--- src/rtl/ifetch_pkg.sv ---
// ifetch_pkg: shared types and constants for the instruction-fetch front end.
`default_nettype none

package ifetch_pkg;

    typedef enum logic [1:0] {
        BOOT  = 2'd0,
        RUN   = 2'd1,
        HALT  = 2'd2,
        FAULT = 2'd3
    } state_e;

    localparam int unsigned INSTR_BYTES = 4;
    localparam logic [31:0] HALT_WORD   = 32'h0000_0000;
    localparam logic [31:0] RV_NOP      = 32'h0000_0013;

endpackage

`default_nettype wire

--- src/rtl/if_id_slot.sv ---
// if_id_slot: one-entry IF/ID register with valid/ready handshake, flush and load.
`default_nettype none

module if_id_slot (
    input  logic        clk,
    input  logic        reset,
    input  logic        flush_i,
    input  logic        load_i,
    input  logic [31:0] instr_i,
    input  logic [31:0] pc_i,
    input  logic        ready_i,
    output logic        valid_o,
    output logic [31:0] instr_o,
    output logic [31:0] pc_o
);

    logic        valid_q;
    logic [31:0] instr_q;
    logic [31:0] pc_q;

    // Flush beats load beats drain; payload only changes on load.
    always_ff @(posedge clk or posedge reset) begin
        if (reset) begin
            valid_q <= 1'b0;
            instr_q <= 32'h0;
            pc_q    <= 32'h0;
        end else if (flush_i) begin
            valid_q <= 1'b0;
        end else if (load_i) begin
            valid_q <= 1'b1;
            instr_q <= instr_i;
            pc_q    <= pc_i;
        end else if (ready_i) begin
            valid_q <= 1'b0;
        end
    end

    assign valid_o = valid_q;
    assign instr_o = instr_q;
    assign pc_o    = pc_q;

endmodule

`default_nettype wire

--- src/rtl/instr_fetch.sv ---
// instr_fetch: PC/FSM owner driving a combinational-read instruction memory into an IF/ID slot.
// Optional fetch_count handshake counter enabled by defining IFETCH_PERF_CNT_EN.
`default_nettype none

module instr_fetch
    import ifetch_pkg::*;
#(
    parameter logic [31:0] RESET_PC   = 32'h0000_0000,
    parameter int unsigned IMEM_BYTES = 32
) (
    input  logic        clk,
    input  logic        reset,
    output logic [31:0] imem_pc,
    input  logic [31:0] imem_instr,
    input  logic        redirect_valid,
    input  logic [31:0] redirect_pc,
    input  logic        id_ready,
    output logic        id_valid,
    output logic [31:0] id_instr,
    output logic [31:0] id_pc,
    output logic        halted,
    output logic        fetch_fault
`ifdef IFETCH_PERF_CNT_EN
    ,
    output logic [31:0] fetch_count
`endif
);

    // Widened to 33 bits so a pc near 2^32 cannot wrap into range.
    localparam logic [32:0] LAST_FETCH_PC = 33'(IMEM_BYTES - INSTR_BYTES);

    state_e      state_q, state_d;
    logic [31:0] pc_q, pc_d;
    logic        fetch_ok;
    logic        slot_free;
    logic        redirect_take;
    logic        load;

    assign redirect_take = redirect_valid && (state_q != BOOT);
    assign fetch_ok      = (state_q == RUN) && (pc_q[1:0] == 2'b00)
                           && ({1'b0, pc_q} <= LAST_FETCH_PC);
    assign slot_free     = !id_valid || id_ready;

    always_ff @(posedge clk or posedge reset) begin
        if (reset) begin
            state_q <= BOOT;
            pc_q    <= RESET_PC;
        end else begin
            state_q <= state_d;
            pc_q    <= pc_d;
        end
    end

    always_comb begin
        state_d = state_q;
        if (redirect_take) begin
            state_d = RUN;
        end else begin
            case (state_q)
                BOOT: state_d = RUN;
                RUN: begin
                    if (!fetch_ok)
                        state_d = FAULT;
                    else if (slot_free && (imem_instr == HALT_WORD))
                        state_d = HALT;
                end
                default: state_d = state_q;
            endcase
        end
    end

    always_comb begin
        load = 1'b0;
        pc_d = pc_q;
        if (redirect_take) begin
            pc_d = redirect_pc;
        end else if (fetch_ok && slot_free && (imem_instr != HALT_WORD)) begin
            load = 1'b1;
            pc_d = pc_q + 32'(INSTR_BYTES);
        end
    end

    if_id_slot u_slot (
        .clk     (clk),
        .reset   (reset),
        .flush_i (redirect_take),
        .load_i  (load),
        .instr_i (imem_instr),
        .pc_i    (pc_q),
        .ready_i (id_ready),
        .valid_o (id_valid),
        .instr_o (id_instr),
        .pc_o    (id_pc)
    );

    assign imem_pc     = pc_q;
    assign halted      = (state_q == HALT);
    assign fetch_fault = (state_q == FAULT);

`ifdef IFETCH_PERF_CNT_EN
    logic [31:0] fetch_count_q;

    // A flushed slot is not a handshake, even with id_ready high.
    always_ff @(posedge clk or posedge reset) begin
        if (reset)
            fetch_count_q <= 32'h0;
        else if (id_valid && id_ready && !redirect_take)
            fetch_count_q <= fetch_count_q + 32'd1;
    end

    assign fetch_count = fetch_count_q;
`endif

endmodule

`default_nettype wire

--- config.mk ---
export PLATFORM = ihp-sg13g2
export DESIGN_NAME = instr_fetch
export DESIGN_NICKNAME = d
export VERILOG_FILES = /design/src/rtl/ifetch_pkg.sv /design/src/rtl/if_id_slot.sv /design/src/rtl/instr_fetch.sv
export SDC_FILE = /design/constraint.sdc
export NUM_CORES = 1
export LEC_CHECK = 0
export ABC_CLOCK_PERIOD_IN_PS = 4400
export BUFFER_PORTS_ARGS = -buffer_cell sg13g2_buf_2
export CORE_ASPECT_RATIO = 0.6
export CORE_MARGIN = 20
export CORE_UTILIZATION = 55
export CTS_BUF_LIST = sg13g2_buf_4
export CTS_CLUSTER_SIZE = 5
export DETAILED_ROUTE_END_ITERATION = 8
export PLACE_DENSITY = 0.89
export SYNTH_ARGS = -nofsm -noshare
export SYNTH_HDL_FRONTEND = slang
export SYNTH_HIERARCHICAL = 1
export SYNTH_SLANG_ARGS = --single-unit
--- constraint.sdc ---
create_clock -name clk -period 4.4 [get_ports clk]
set_input_delay 0 -clock clk [delete_from_list [all_inputs] [get_ports clk]]
set_output_delay 0 -clock clk [all_outputs]
set_load 0.03 [all_outputs]
; Word level (Yosys, flattened, before mapping)
; Cells that the tools add are included.
[totals]
elab_cells = 41
in_bits = 68
regBits = 99
out_inout_bits = 99
[classes]
add_sub_neg = 1
n_lt_le_gt_ge = 1
n_reduce_logical = 18
n_eq_ne = 4
mux = 11
n_bitwise = 1
[op_table]
columns = op, count
row1 = 32-bit two-way mux, 2
row2 = 32-bit by 3-bit adder with 32-bit output (second input constant), 1
row3 = 32-bit by 5-bit less-or-equal comparator with 1-bit output (second input constant), 1
row4 = 32-bit logical NOT, 1
row5 = 32-bit nonzero test, 1
row6 = 1-bit logical AND, 6
row7 = 2-bit two-way mux, 3
row8 = 3-bit nonzero test, 2
row9 = 1-bit two-way mux, 5
row10 = 2-bit == test (second input constant), 2
row11 = 2-bit logical NOT, 2
row12 = 4-bit by 3-bit != test with 1-bit output (second input constant), 1
row13 = 2-bit case mux with 2 select lines, 1
row14 = 2-bit AND reduction, 2
row15 = 2-bit nonzero test, 2
row16 = 2-bit by 1-bit == test with 1-bit output (second input constant), 1
row17 = 1-bit logical NOT, 1
row18 = 1-bit logical OR, 1
row19 = 1-bit NOT, 1

; Logic depth before layout (Yosys ltp)
; Gate-level depths: netlist of run 1.
[depth]
ltp_word = 9
depth_mapped = 9
ltp_nobuf = 6

; Modules after synthesis
; The synthesis of run 1 kept the hierarchy.
[by_module_without_submodules]
columns = module, n_inst, area_per_inst_um2, seq_area_each_um2, cells_per_inst
row1 = if_id_slot, 1, 4683.0, 3184.3, 141
row2 = instr_fetch, 1, 2886.7, 1665.6, 129

; Worst setup path before layout of run 1
; Ideal clock, no wire load.
[synth_path]
path_type = reg-to-reg
startpoint = register pc_q[17], in the netlist imem_pc[17]
endpoint = register u_slot.pc_q[3], in the netlist u_slot/pc_o[3]
arrival_ns = 1.463
required_time_ns = 4.277
synth_period_minus_slack_ns = 1.586
stages_incl_launch_ff = 10
path_buffers = 3
setup_ns = 0.123
path_slack_ns = 2.814
path_cell_list = dfrbpq_1 -> nor4_2 -> nand4_1 -> or4_1 -> buf_4 -> nor3_1 -> nor2b_2 -> buf_8 -> buf_16 -> mux2_1
[synth_via]
elab_chain_cells = 7
[synth_lines]
columns = element, line_no
row1 = start: declaration, instr_fetch.sv:33  ; logic [31:0] pc_q, pc_d;
row2 = start signal: assignment, instr_fetch.sv:50  ; pc_q <= pc_d;
row3 = 32-bit by 5-bit less-or-equal comparator with 1-bit output, instr_fetch.sv:41  ; && ({1'b0, pc_q} <= LAST_FETCH_PC);
row4 = 1-bit logical AND, instr_fetch.sv:41
row5 = 1-bit logical AND (2 in series), instr_fetch.sv:77  ; end else if (fetch_ok && slot_free && (imem_instr != HALT_WORD)) begin
row6 = 1-bit two-way mux, instr_fetch.sv:77
row7 = 1-bit two-way mux, instr_fetch.sv:75  ; if (redirect_take) begin
row8 = named net load, instr_fetch.sv:37  ; logic load;
row9 = 2-bit AND reduction (no line), -
row10 = end signal: assignment, if_id_slot.sv:32  ; pc_q <= pc_i;
row11 = end: declaration, if_id_slot.sv:19  ; logic [31:0] pc_q;
; The timed path passes the listed nets, and every way through them passes these cells.
; A chain may end at the register's enable or synchronous reset.

; Worst setup path after layout of run 1
[layout_path]
startpoint = register pc_q[17], in the netlist imem_pc[17]
endpoint = register u_slot.instr_q[2], in the netlist u_slot/instr_o[2]
[layout_via]
elab_chain_cells = 7
[layout_lines]
columns = element, line_no
row1 = 32-bit by 5-bit less-or-equal comparator with 1-bit output, instr_fetch.sv:41
row2 = 1-bit logical AND, instr_fetch.sv:41
row3 = 1-bit logical AND (2 in series), instr_fetch.sv:77
row4 = 1-bit two-way mux, instr_fetch.sv:77
row5 = 1-bit two-way mux, instr_fetch.sv:75
row6 = named net load, instr_fetch.sv:37
row7 = 2-bit AND reduction (no line), -
row8 = end signal: assignment, if_id_slot.sv:31  ; instr_q <= instr_i;
row9 = end: declaration, if_id_slot.sv:18  ; logic [31:0] instr_q;
; The timed path passes the listed nets, and every way through them passes these cells.

==> impl_metrics.yaml, run 1 <==
drt:
  drc: 0
  ant_nets: 0
  wirelength_um: 19090
  drtIter0Drc: 212
  avgViaCountPerCell: 5.996
  routed-via-count: 3280
  firstDrtPassIters: 6
  dr_wl_metal3_um: 8156
  wl_metal4_um: 447
  metal2_length_um: 10450
  wire_per_inst_um: 34.89
critical_path:
  rr_startpoint: "imem_pc[17]$_DFFE_PP0P_"
  start_kind: "flip-flop"
  rrSetupSlack_ps: 2120
  cp_data_arrival_time_ps: 2460
  path_cells: "nor4_2, nand4_1, or4_1, nor3_1, nor2b_2, buf_1, buf_1, buf_1, mux2_1"
  slowest_delay_ps: 260
  endpoint_kind: "flip-flop"
  reg2regPathDepth: 9
  crit_type: "reg -> reg"
  slowest_stage: "buf_1"
  cp.required_ps: 4580
  path_max_fanout: 8
  r2r_end: "u_slot/instr_o[2]$_DFFE_PP0P_"
  cp_common_cell: "buf_1"
cts:
  ctsResizeCount: 0
  clkSinkCount: 99
  cts_buffers: 17
  postCtsSetupRepairBufs: 0
  cts_buffer_depth: 2
  clk_pin_slew_ps: 50
  cts.root.buffer_cell: "buf_4"
  insertion_delay_ps: 300
  htreeDepth: 4
  cts_tree: "done"
pwr:
  power_uw: 1840
  ir_worst_vdd_uv: 901.2
  leakagePower_uw: 0.2699
  powerDensity_nw_per_um2: 178.3
grt:
  grt_remaining_overflow: 0
  track_usage_pct: 10.04
  grt_pass1_vias: 3413
  grt_max_degree: 17
  grt_first_pass_wirelength_um: 27490
  antenna_found_initial: 0
timing:
  finalCritPeriodShare_pct: 51.90
  drv_fanout: 1
  rsz0062_at_grt: "no"
  fmax_mhz: 437.9
  period_minus_slack_ps: 2284
  max_slew.worst_pin.slew_ps: 369.6
  skew_ps: 10.27
  tns_ps: 0
  hold_viol_final: 0
  maxSlewHeadroom_pct: 85.26
  finalMaxSlewViolations: 0
  setup_viol: 0
  fin_ws_ps: 2116
layout:
  final_common_cell: "buf_2"
  area_growth_pct: 36.34
  layout_common_cells: "buf_2 (166), dfrbpq_1 (99), mux2_1 (91), dlygate4sd3_1 (66), buf_1 (28)"
  fin_nets: 604
  drive_gt1_share_pct: 35.28
  antennaDiodeCount: 0
  finalInstanceArea_um2: 10320
  fill_cells: 478
run_status:
  outcome: "complete, but fails checks"
  violations: "max-fanout violations"
die:
  fp.dieW_um: 191.5
  start_util_pct: 57.58
  dieArea_um2: 25060
  die-height_um: 130.9
  io_pins: 167
  row_count: 23
  tap_cells: 0
  core_area_um2: 13150
placement:
  detailedPlace.worstSlack_ps: 2162
  dpl_cell_area_um2: 8925
  numPortBuffers: 166
  dp_hpwl_um: 13790
  globalplace.congestion: 0.5633
synth:
  synth_top_cell_area_share_pct: 64.07
  synth_top_area_cell: "dfrbpq_1"
  syn_nets: 338
  synth_area_leaders: "dfrbpq_1 (64%), mux2_1 (22%), buf_16 (3.6%), nor4_2 (2.0%), nor4_1 (1.2%)"
  syn_inst: 270
  yosysWarnings: 4
  synth_area_um2: 7570
  avgSynthCellArea_um2: 28.04
  ys_ff_latch: 99
  ys_seq_area_share_pct: 64.07
  synth_cell_types: 24
min_path:
  hold_class: "in -> async"
flow_run:
  maxCapViolCount: 0
[registers in the layout, summed over array words and instances (netlist names)]
register	count
u_slot/instr_o	32
imem_pc	32
u_slot/valid_o	1
u_slot/pc_o	32
state_q	2
[worst max-delay path: cells and delay by family, from the launching register on]
| family | cells | cell delay (ps) |
|---|---|---|
| flops | 1 | 220 |
| mux | 1 | 210 |
| buf+inv | 3 | 720 |
| simple gates | 5 | 1030 |
[cells by family after synthesis]
group,share of synthesized area [%]
AOI/OAI and AO/OA,1.102
and+or+nand+nor,7.502
DFF,64.07
buffers and inverters,5.249
muxes,22.08
[stage by stage]
| step | hold slack (ps) | util, % | std cells |
|---|---|---|---|
| after global routing | 8.923 | 78.51 | 547 |
| after global placement | 146.4 | 67.90 | 451 |
| final | 19.43 | 78.51 | 547 |
| after floorplan | 58.72 | - | 270 |
| after detailed placement | 145.0 | 67.90 | 451 |
| after CTS | 12.77 | 78.51 | 547 |
[how the worst max path moves through the flow]
stage | startpoint | endpoint | slack, ps | depth (start not counted)
2_1_floorplan | imem_pc[17]$_DFFE_PP0P_ | u_slot/pc_o[3]$_DFFE_PP0P_ | 2810 | 9
3_3_place_gp | imem_pc[17]$_DFFE_PP0P_ | u_slot/instr_o[22]$_DFFE_PP0P_ | 2290 | 9
3_5_place_dp | imem_pc[25]$_DFFE_PP0P_ | u_slot/instr_o[5]$_DFFE_PP0P_ | 2160 | 9
4_1_cts | imem_pc[25]$_DFFE_PP0P_ | u_slot/pc_o[30]$_DFFE_PP0P_ | 2140 | 9
5_1_grt | imem_pc[17]$_DFFE_PP0P_ | u_slot/instr_o[8]$_DFFE_PP0P_ | 1990 | 9
6_report | imem_pc[17]$_DFFE_PP0P_ | u_slot/instr_o[2]$_DFFE_PP0P_ | 2120 | 9
[report_power, final]
group,switching (µW),internal (µW)
clock,199,150
sequential,30.0,1250
combinational,109,103
total,338,1500
[final cells by class]
cell class	count	area, µm²	area share (%)
repair buffers	260	2787	27.00
flip-flops and latches	99	4850	46.99
clock buffers	17	246.8	2.391
multi-input cells	150	2322	22.50
inverters	8	43.55	0.4219
clock inverters	13	70.76	0.6857
[layer usage]
layer	part of all wire, %	global-route usage [%]	vias to the layer above
Metal2	55	25.95	1591
Metal3	43	15.40	80
Metal1	-	-	1606
Metal4	2.3	0	3
Metal5	0.18	0	-
[what timing repair did]
action,4_1_cts,5_1_grt
setup endpoints to repair,0,0
hold buffers,66,0
endpoints found under the hold margin,67,0
[cell usage after synthesis]
master    number
dfrbpq_1      99
buf_4          2
mux2_2         1
and2_1         2
buf_8          1
nand2_1        4
or4_2          1
mux2_1        91
buf_1          4
a22oi_1        1
nand4_1        4
nand3_1        3
or4_1          4
buf_16         6
nor2b_2        1
nor3_1         6
nor4_1         8
inv_1          8
nor2_1         7
nor4_2         7
o21ai_1        6
nand2b_1       1
nor2b_1        1
a21oi_1        2
Power figures use the tool's default switching activity.
==> inputs of run 2 (changes only) <==
- ABC_CLOCK_PERIOD_IN_PS: 4400 -> 2000
- CORE_UTILIZATION: 55 -> 46
- PLACE_DENSITY: 0.89 -> 0.79
- clock period: 4.4 -> 2 ns (I/O delays scaled with it)
==> run 2 against run 1 <==
Net effect: the flow still finishes with violations (max-fanout violations); clock power increased by 120%; critical path depth is 1 lower; sequential share of layout area shrank 0.34 points; flip-flop and latch count is the same.
==> impl_metrics.yaml, run 2 (same netlist as run 1, synthesis figures left out) <==
cts:
  insertion_delay_ps: 300
  cts_buffers: 17
  clk_pin_slew_ps: 50
  cts_tree: "done"
  ctsResizeCount: 0
  postCtsSetupRepairBufs: 0
  clkSinkCount: 99
  cts.root.buffer_cell: "buf_4"
  htreeDepth: 4
  cts_buffer_depth: 2
  cts_hold_buf: 66
die:
  start_util_pct: 48.51
  row_count: 25
  dieArea_um2: 28650
  core_area_um2: 15600
  fp.dieW_um: 205.6
  die-height_um: 139.4
  tap_cells: 0
  io_pins: 167
drt:
  firstDrtPassIters: 4
  wl_metal4_um: 347
  routed-via-count: 3213
  avgViaCountPerCell: 5.800
  wire_per_inst_um: 33.76
  wirelength_um: 18710
  drc: 0
  ant_nets: 0
  drtIter0Drc: 184
  dr_wl_metal3_um: 8655
  metal2_length_um: 9702
layout:
  layout_common_cells: "buf_2 (171), dfrbpq_1 (99), mux2_1 (91), dlygate4sd3_1 (66), buf_1 (29)"
  fin_nets: 611
  antennaDiodeCount: 0
  multiInputGateArea_um2: 2322
  ff_latch_area_um2: 4850
  final_common_cell: "buf_2"
  drive_gt1_share_pct: 35.92
  area_growth_pct: 37.34
  finalInstanceArea_um2: 10400
  fill_cells: 660
critical_path:
  start_kind: "flip-flop"
  cp_data_arrival_time_ps: 1950
  path_max_fanout: 8
  crit_type: "reg -> reg"
  cp.required_ps: 2180
  path_cells: "nor4_2, nand4_1, or4_1, nor3_1, nor2b_2, buf_8, buf_1, mux2_1"
  slowest_stage: "or4_1"
  slowest_delay_ps: 250
  endpoint_kind: "flip-flop"
grt:
  antenna_found_initial: 0
  grt_remaining_overflow: 0
  grt_max_degree: 17
  grt_first_pass_wirelength_um: 27230
  track_usage_pct: 8.710
  grt_pass1_vias: 3530
timing:
  maxSlewHeadroom_pct: 83.24
  max_slew.worst_pin.slew_ps: 420.2
  drv_fanout: 1
  skew_ps: 8.662
  tns_ps: 0
  rsz0062_at_grt: "no"
  finalMaxSlewViolations: 0
  setup_viol: 0
  period_minus_slack_ps: 1771
  hold_viol_final: 0
  fmax_mhz: 564.7
  finalCritPeriodShare_pct: 88.55
pwr:
  leakagePower_uw: 0.4217
  pwr-share-comb_pct: 11.3
  powerDensity_nw_per_um2: 390.0
  ir_worst_vdd_uv: 4127
  power_switching_uw: 749.5
  swShare_pct: 18.48
  p_int_uw: 3305
  seq_power_share_pct: 69.4
  pwr-share-clk_pct: 19.3
placement:
  dp_hpwl_um: 13800
  globalplace.congestion: 0.5779
  numPortBuffers: 166
  dpl_cell_area_um2: 9001
flow_run:
  maxCapViolCount: 0
run_status:
  outcome: "complete, but fails checks"
  violations: "max-fanout violations"
min_path:
  hold_class: "in -> async"
-- run 2: critical path: cells and delay by family, from the launching register on --
family / cells / cell delay [ps]
flops: 1 / 220
mux: 1 / 220
simple gates: 5 / 890
buf+inv: 2 / 310
-- run 2: layout make-up --
class / count / area share, %
multi-input cells: 150 / 22.34
flip-flops and latches: 99 / 46.65
clock inverters: 13 / 0.6806
repair buffers: 267 / 27.54
clock buffers: 17 / 2.373
inverters: 8 / 0.4188
-- run 2: final timing paths --
check | start | to | slack, ps | cells after the start
max | imem_pc[25]$_DFFE_PP0P_ | u_slot/pc_o[17]$_DFFE_PP0P_ | 230 | 8
min | reset | imem_pc[7]$_DFFE_PP0P_ | 40 | 2
max reg2reg | imem_pc[25]$_DFFE_PP0P_ | u_slot/pc_o[17]$_DFFE_PP0P_ | 230 | 8
min reg2reg | u_slot/instr_o[26]$_DFFE_PP0P_ | u_slot/instr_o[26]$_DFFE_PP0P_ | 320 | 1
max in group asynchronous | reset | u_slot/instr_o[16]$_DFFE_PP0P_ | 1390 | 4
min in group clk | redirect_valid | state_q[1]$_DFFE_PP0P_ | 210 | 3
-- run 2: layer usage --
metal / vias to the layer above / GRT usage (%) / part of all wire, %
Metal1: 1611 / - / -
Metal5: - / 0 / 0
Metal3: 54 / 14.68 / 46
Metal2: 1548 / 20.84 / 52
Metal4: 0 / 0 / 1.9
-- run 2: power by group through the flow --
stage	logic, µW	registers [µW]	clock network [µW]
floorplan	103	2930	0
global placement	377	2840	0
detailed placement	379	2850	0
CTS	458	2810	785
global route	487	2820	858
finish	460	2810	782
-- run 2: per-stage QoR --
step                power (µW)  hold WS (ps)  instances  setup WS, ps  util (%)
detailed placement        3225         143.7        458         193.9     57.69
finish                    4055         39.82        554         229.0     66.63
global route              4164         36.59        554         58.92     66.63
floorplan                 3038         58.72        270         414.2         -
global placement          3219         148.5        458         233.7     57.69
CTS                       4055         37.09        554         179.3     66.63
==> inputs of run 3 (changes only) <==
- BUFFER_PORTS_ARGS: -buffer_cell sg13g2_buf_2 -> -buffer_cell sg13g2_buf_4
- CORE_ASPECT_RATIO: 0.6 -> 0.9
==> run 3 against run 2 <==
Net effect: the run still ends with max-fanout violations unresolved; fmax is 1.1% higher; sequential share of layout area shrank 3.8 points; register-to-register slack improved by 20 ps; flip-flop and latch count did not move; global-route usage about the same; combinational power grew 16%; largest cell class unchanged.
==> impl_metrics.yaml, run 3 (same netlist as run 1, synthesis figures left out) <==
run_status:
  outcome: "complete, but fails checks"
  violations: "max-fanout violations"
cts:
  clk_pin_slew_ps: 50
  cts_buffers: 17
  cts.root.buffer_cell: "buf_4"
  cts_tree: "done"
  ctsResizeCount: 0
  htreeDepth: 4
  cts_hold_buf: 66
  insertion_delay_ps: 300
  cts_buffer_depth: 2
  postCtsSetupRepairBufs: 0
  clkSinkCount: 99
drt:
  wire_per_inst_um: 33.00
  metal2_length_um: 10100
  dr_wl_metal3_um: 7701
  ant_nets: 0
  wirelength_um: 18310
  drc: 0
  routed-via-count: 3171
  firstDrtPassIters: 4
  drtIter0Drc: 134
  avgViaCountPerCell: 5.714
  wl_metal4_um: 514
timing:
  rsz0062_at_grt: "no"
  hold_viol_final: 0
  period_minus_slack_ps: 1752
  fmax_mhz: 570.6
  skew_ps: 9.399
  finalMaxSlewViolations: 0
  drv_fanout: 1
  finalCritPeriodShare_pct: 87.62
  setup_viol: 0
  max_slew.worst_pin.slew_ps: 338.0
  tns_ps: 0
  maxSlewHeadroom_pct: 86.52
die:
  core_area_um2: 15810
  dieArea_um2: 28330
  io_pins: 167
  fp.dieW_um: 175.2
  row_count: 31
  die-height_um: 161.7
  start_util_pct: 47.89
  tap_cells: 0
grt:
  use_metal3_pct: 12.81
  grt_pass1_vias: 3405
  metal2_usage_pct: 23.29
  grt_remaining_overflow: 0
  use_metal4_pct: 0.2093
  grt_first_pass_wirelength_um: 26910
  grt-busiest-layer: "Metal2"
  antenna_found_initial: 0
  grt_max_degree: 17
  track_usage_pct: 8.745
critical_path:
  cp_data_arrival_time_ps: 1930
  cp.required_ps: 2180
  endpoint_kind: "flip-flop"
  path_max_fanout: 8
  crit_type: "reg -> reg"
  start_kind: "flip-flop"
layout:
  multiInputGateArea_um2: 2322
  ff_latch_area_um2: 4850
  layout_common_cells: "buf_4 (183), dfrbpq_1 (99), mux2_1 (91), dlygate4sd3_1 (66), buf_1 (30)"
  utilization_pct: 71.54
  drive_gt1_share_pct: 35.86
  antennaDiodeCount: 0
  fill_cells: 627
  final_common_cell: "buf_4"
  fin_nets: 612
  area_growth_pct: 49.38
pwr:
  ir_worst_vdd_uv: 4751
  leakagePower_uw: 0.4002
  powerDensity_nw_per_um2: 364.6
min_path:
  hold_class: "in -> async"
placement:
  globalplace.congestion: 0.5684
  dp_hpwl_um: 13770
  numPortBuffers: 166
flow_run:
  maxCapViolCount: 0
## run 3: cell types whose count changed in the layout (fill, tap and decap cells not counted), sizes merged
cell / previous run / this run
buf: 218 / 219
## run 3: path summary, 6_finish.rpt
kind                                            start                             end  slack, ps  cells after the start
max                           imem_pc[17]$_DFFE_PP0P_   u_slot/instr_o[9]$_DFFE_PP0P_        250                      8
min in group clk                       redirect_valid          state_q[1]$_DFFE_PP0P_        230                      3
max in group asynchronous                       reset  u_slot/instr_o[12]$_DFFE_PP0P_       1370                      5
min                                             reset      u_slot/pc_o[2]$_DFFE_PP0P_         70                      2
max reg2reg                   imem_pc[17]$_DFFE_PP0P_   u_slot/instr_o[9]$_DFFE_PP0P_        250                      8
min reg2reg                u_slot/pc_o[9]$_DFFE_PP0P_      u_slot/pc_o[9]$_DFFE_PP0P_        320                      1
## run 3: layout make-up
type / instances / area share (%)
clock buffers: 17 / 2.182
flip-flops and latches: 99 / 42.89
clock inverters: 13 / 0.6258
inverters: 8 / 0.3851
multi-input cells: 150 / 20.54
repair buffers: 268 / 33.38
## run 3: through the flow
step	area [µm²]	std cells	setup WS (ps)	total power, µW	hold slack, ps
2_1_floorplan	7570	270	414.2	3038	58.72
3_3_place_gp	9912	459	282.9	3295	146.4
3_5_place_dp	9912	459	231.4	3303	149.4
4_1_cts	11310	555	216.9	4144	61.89
5_1_grt	11310	555	88.02	4249	56.78
6_report	11310	555	247.6	4122	73.74
## run 3: metal layers
| layer | up-vias | part of all wire, % |
|---|---|---|
| Metal5 | - | 0 |
| Metal4 | 0 | 2.8 |
| Metal3 | 58 | 42 |
| Metal2 | 1489 | 55 |
| Metal1 | 1624 | - |
## run 3: worst max-delay path, cell delays in order, from the launching register on
cell and delay [ps]:
dfrbpq_1 220, nor4_2 170, nand4_1 190, or4_1 260, nor3_1 120, nor2b_2 160, buf_8 100, buf_1 210
mux2_1 210
## run 3: power by group
group          internal, µW  switching (µW)
logic                   301             234
clock network           331             438
registers              2750            69.6
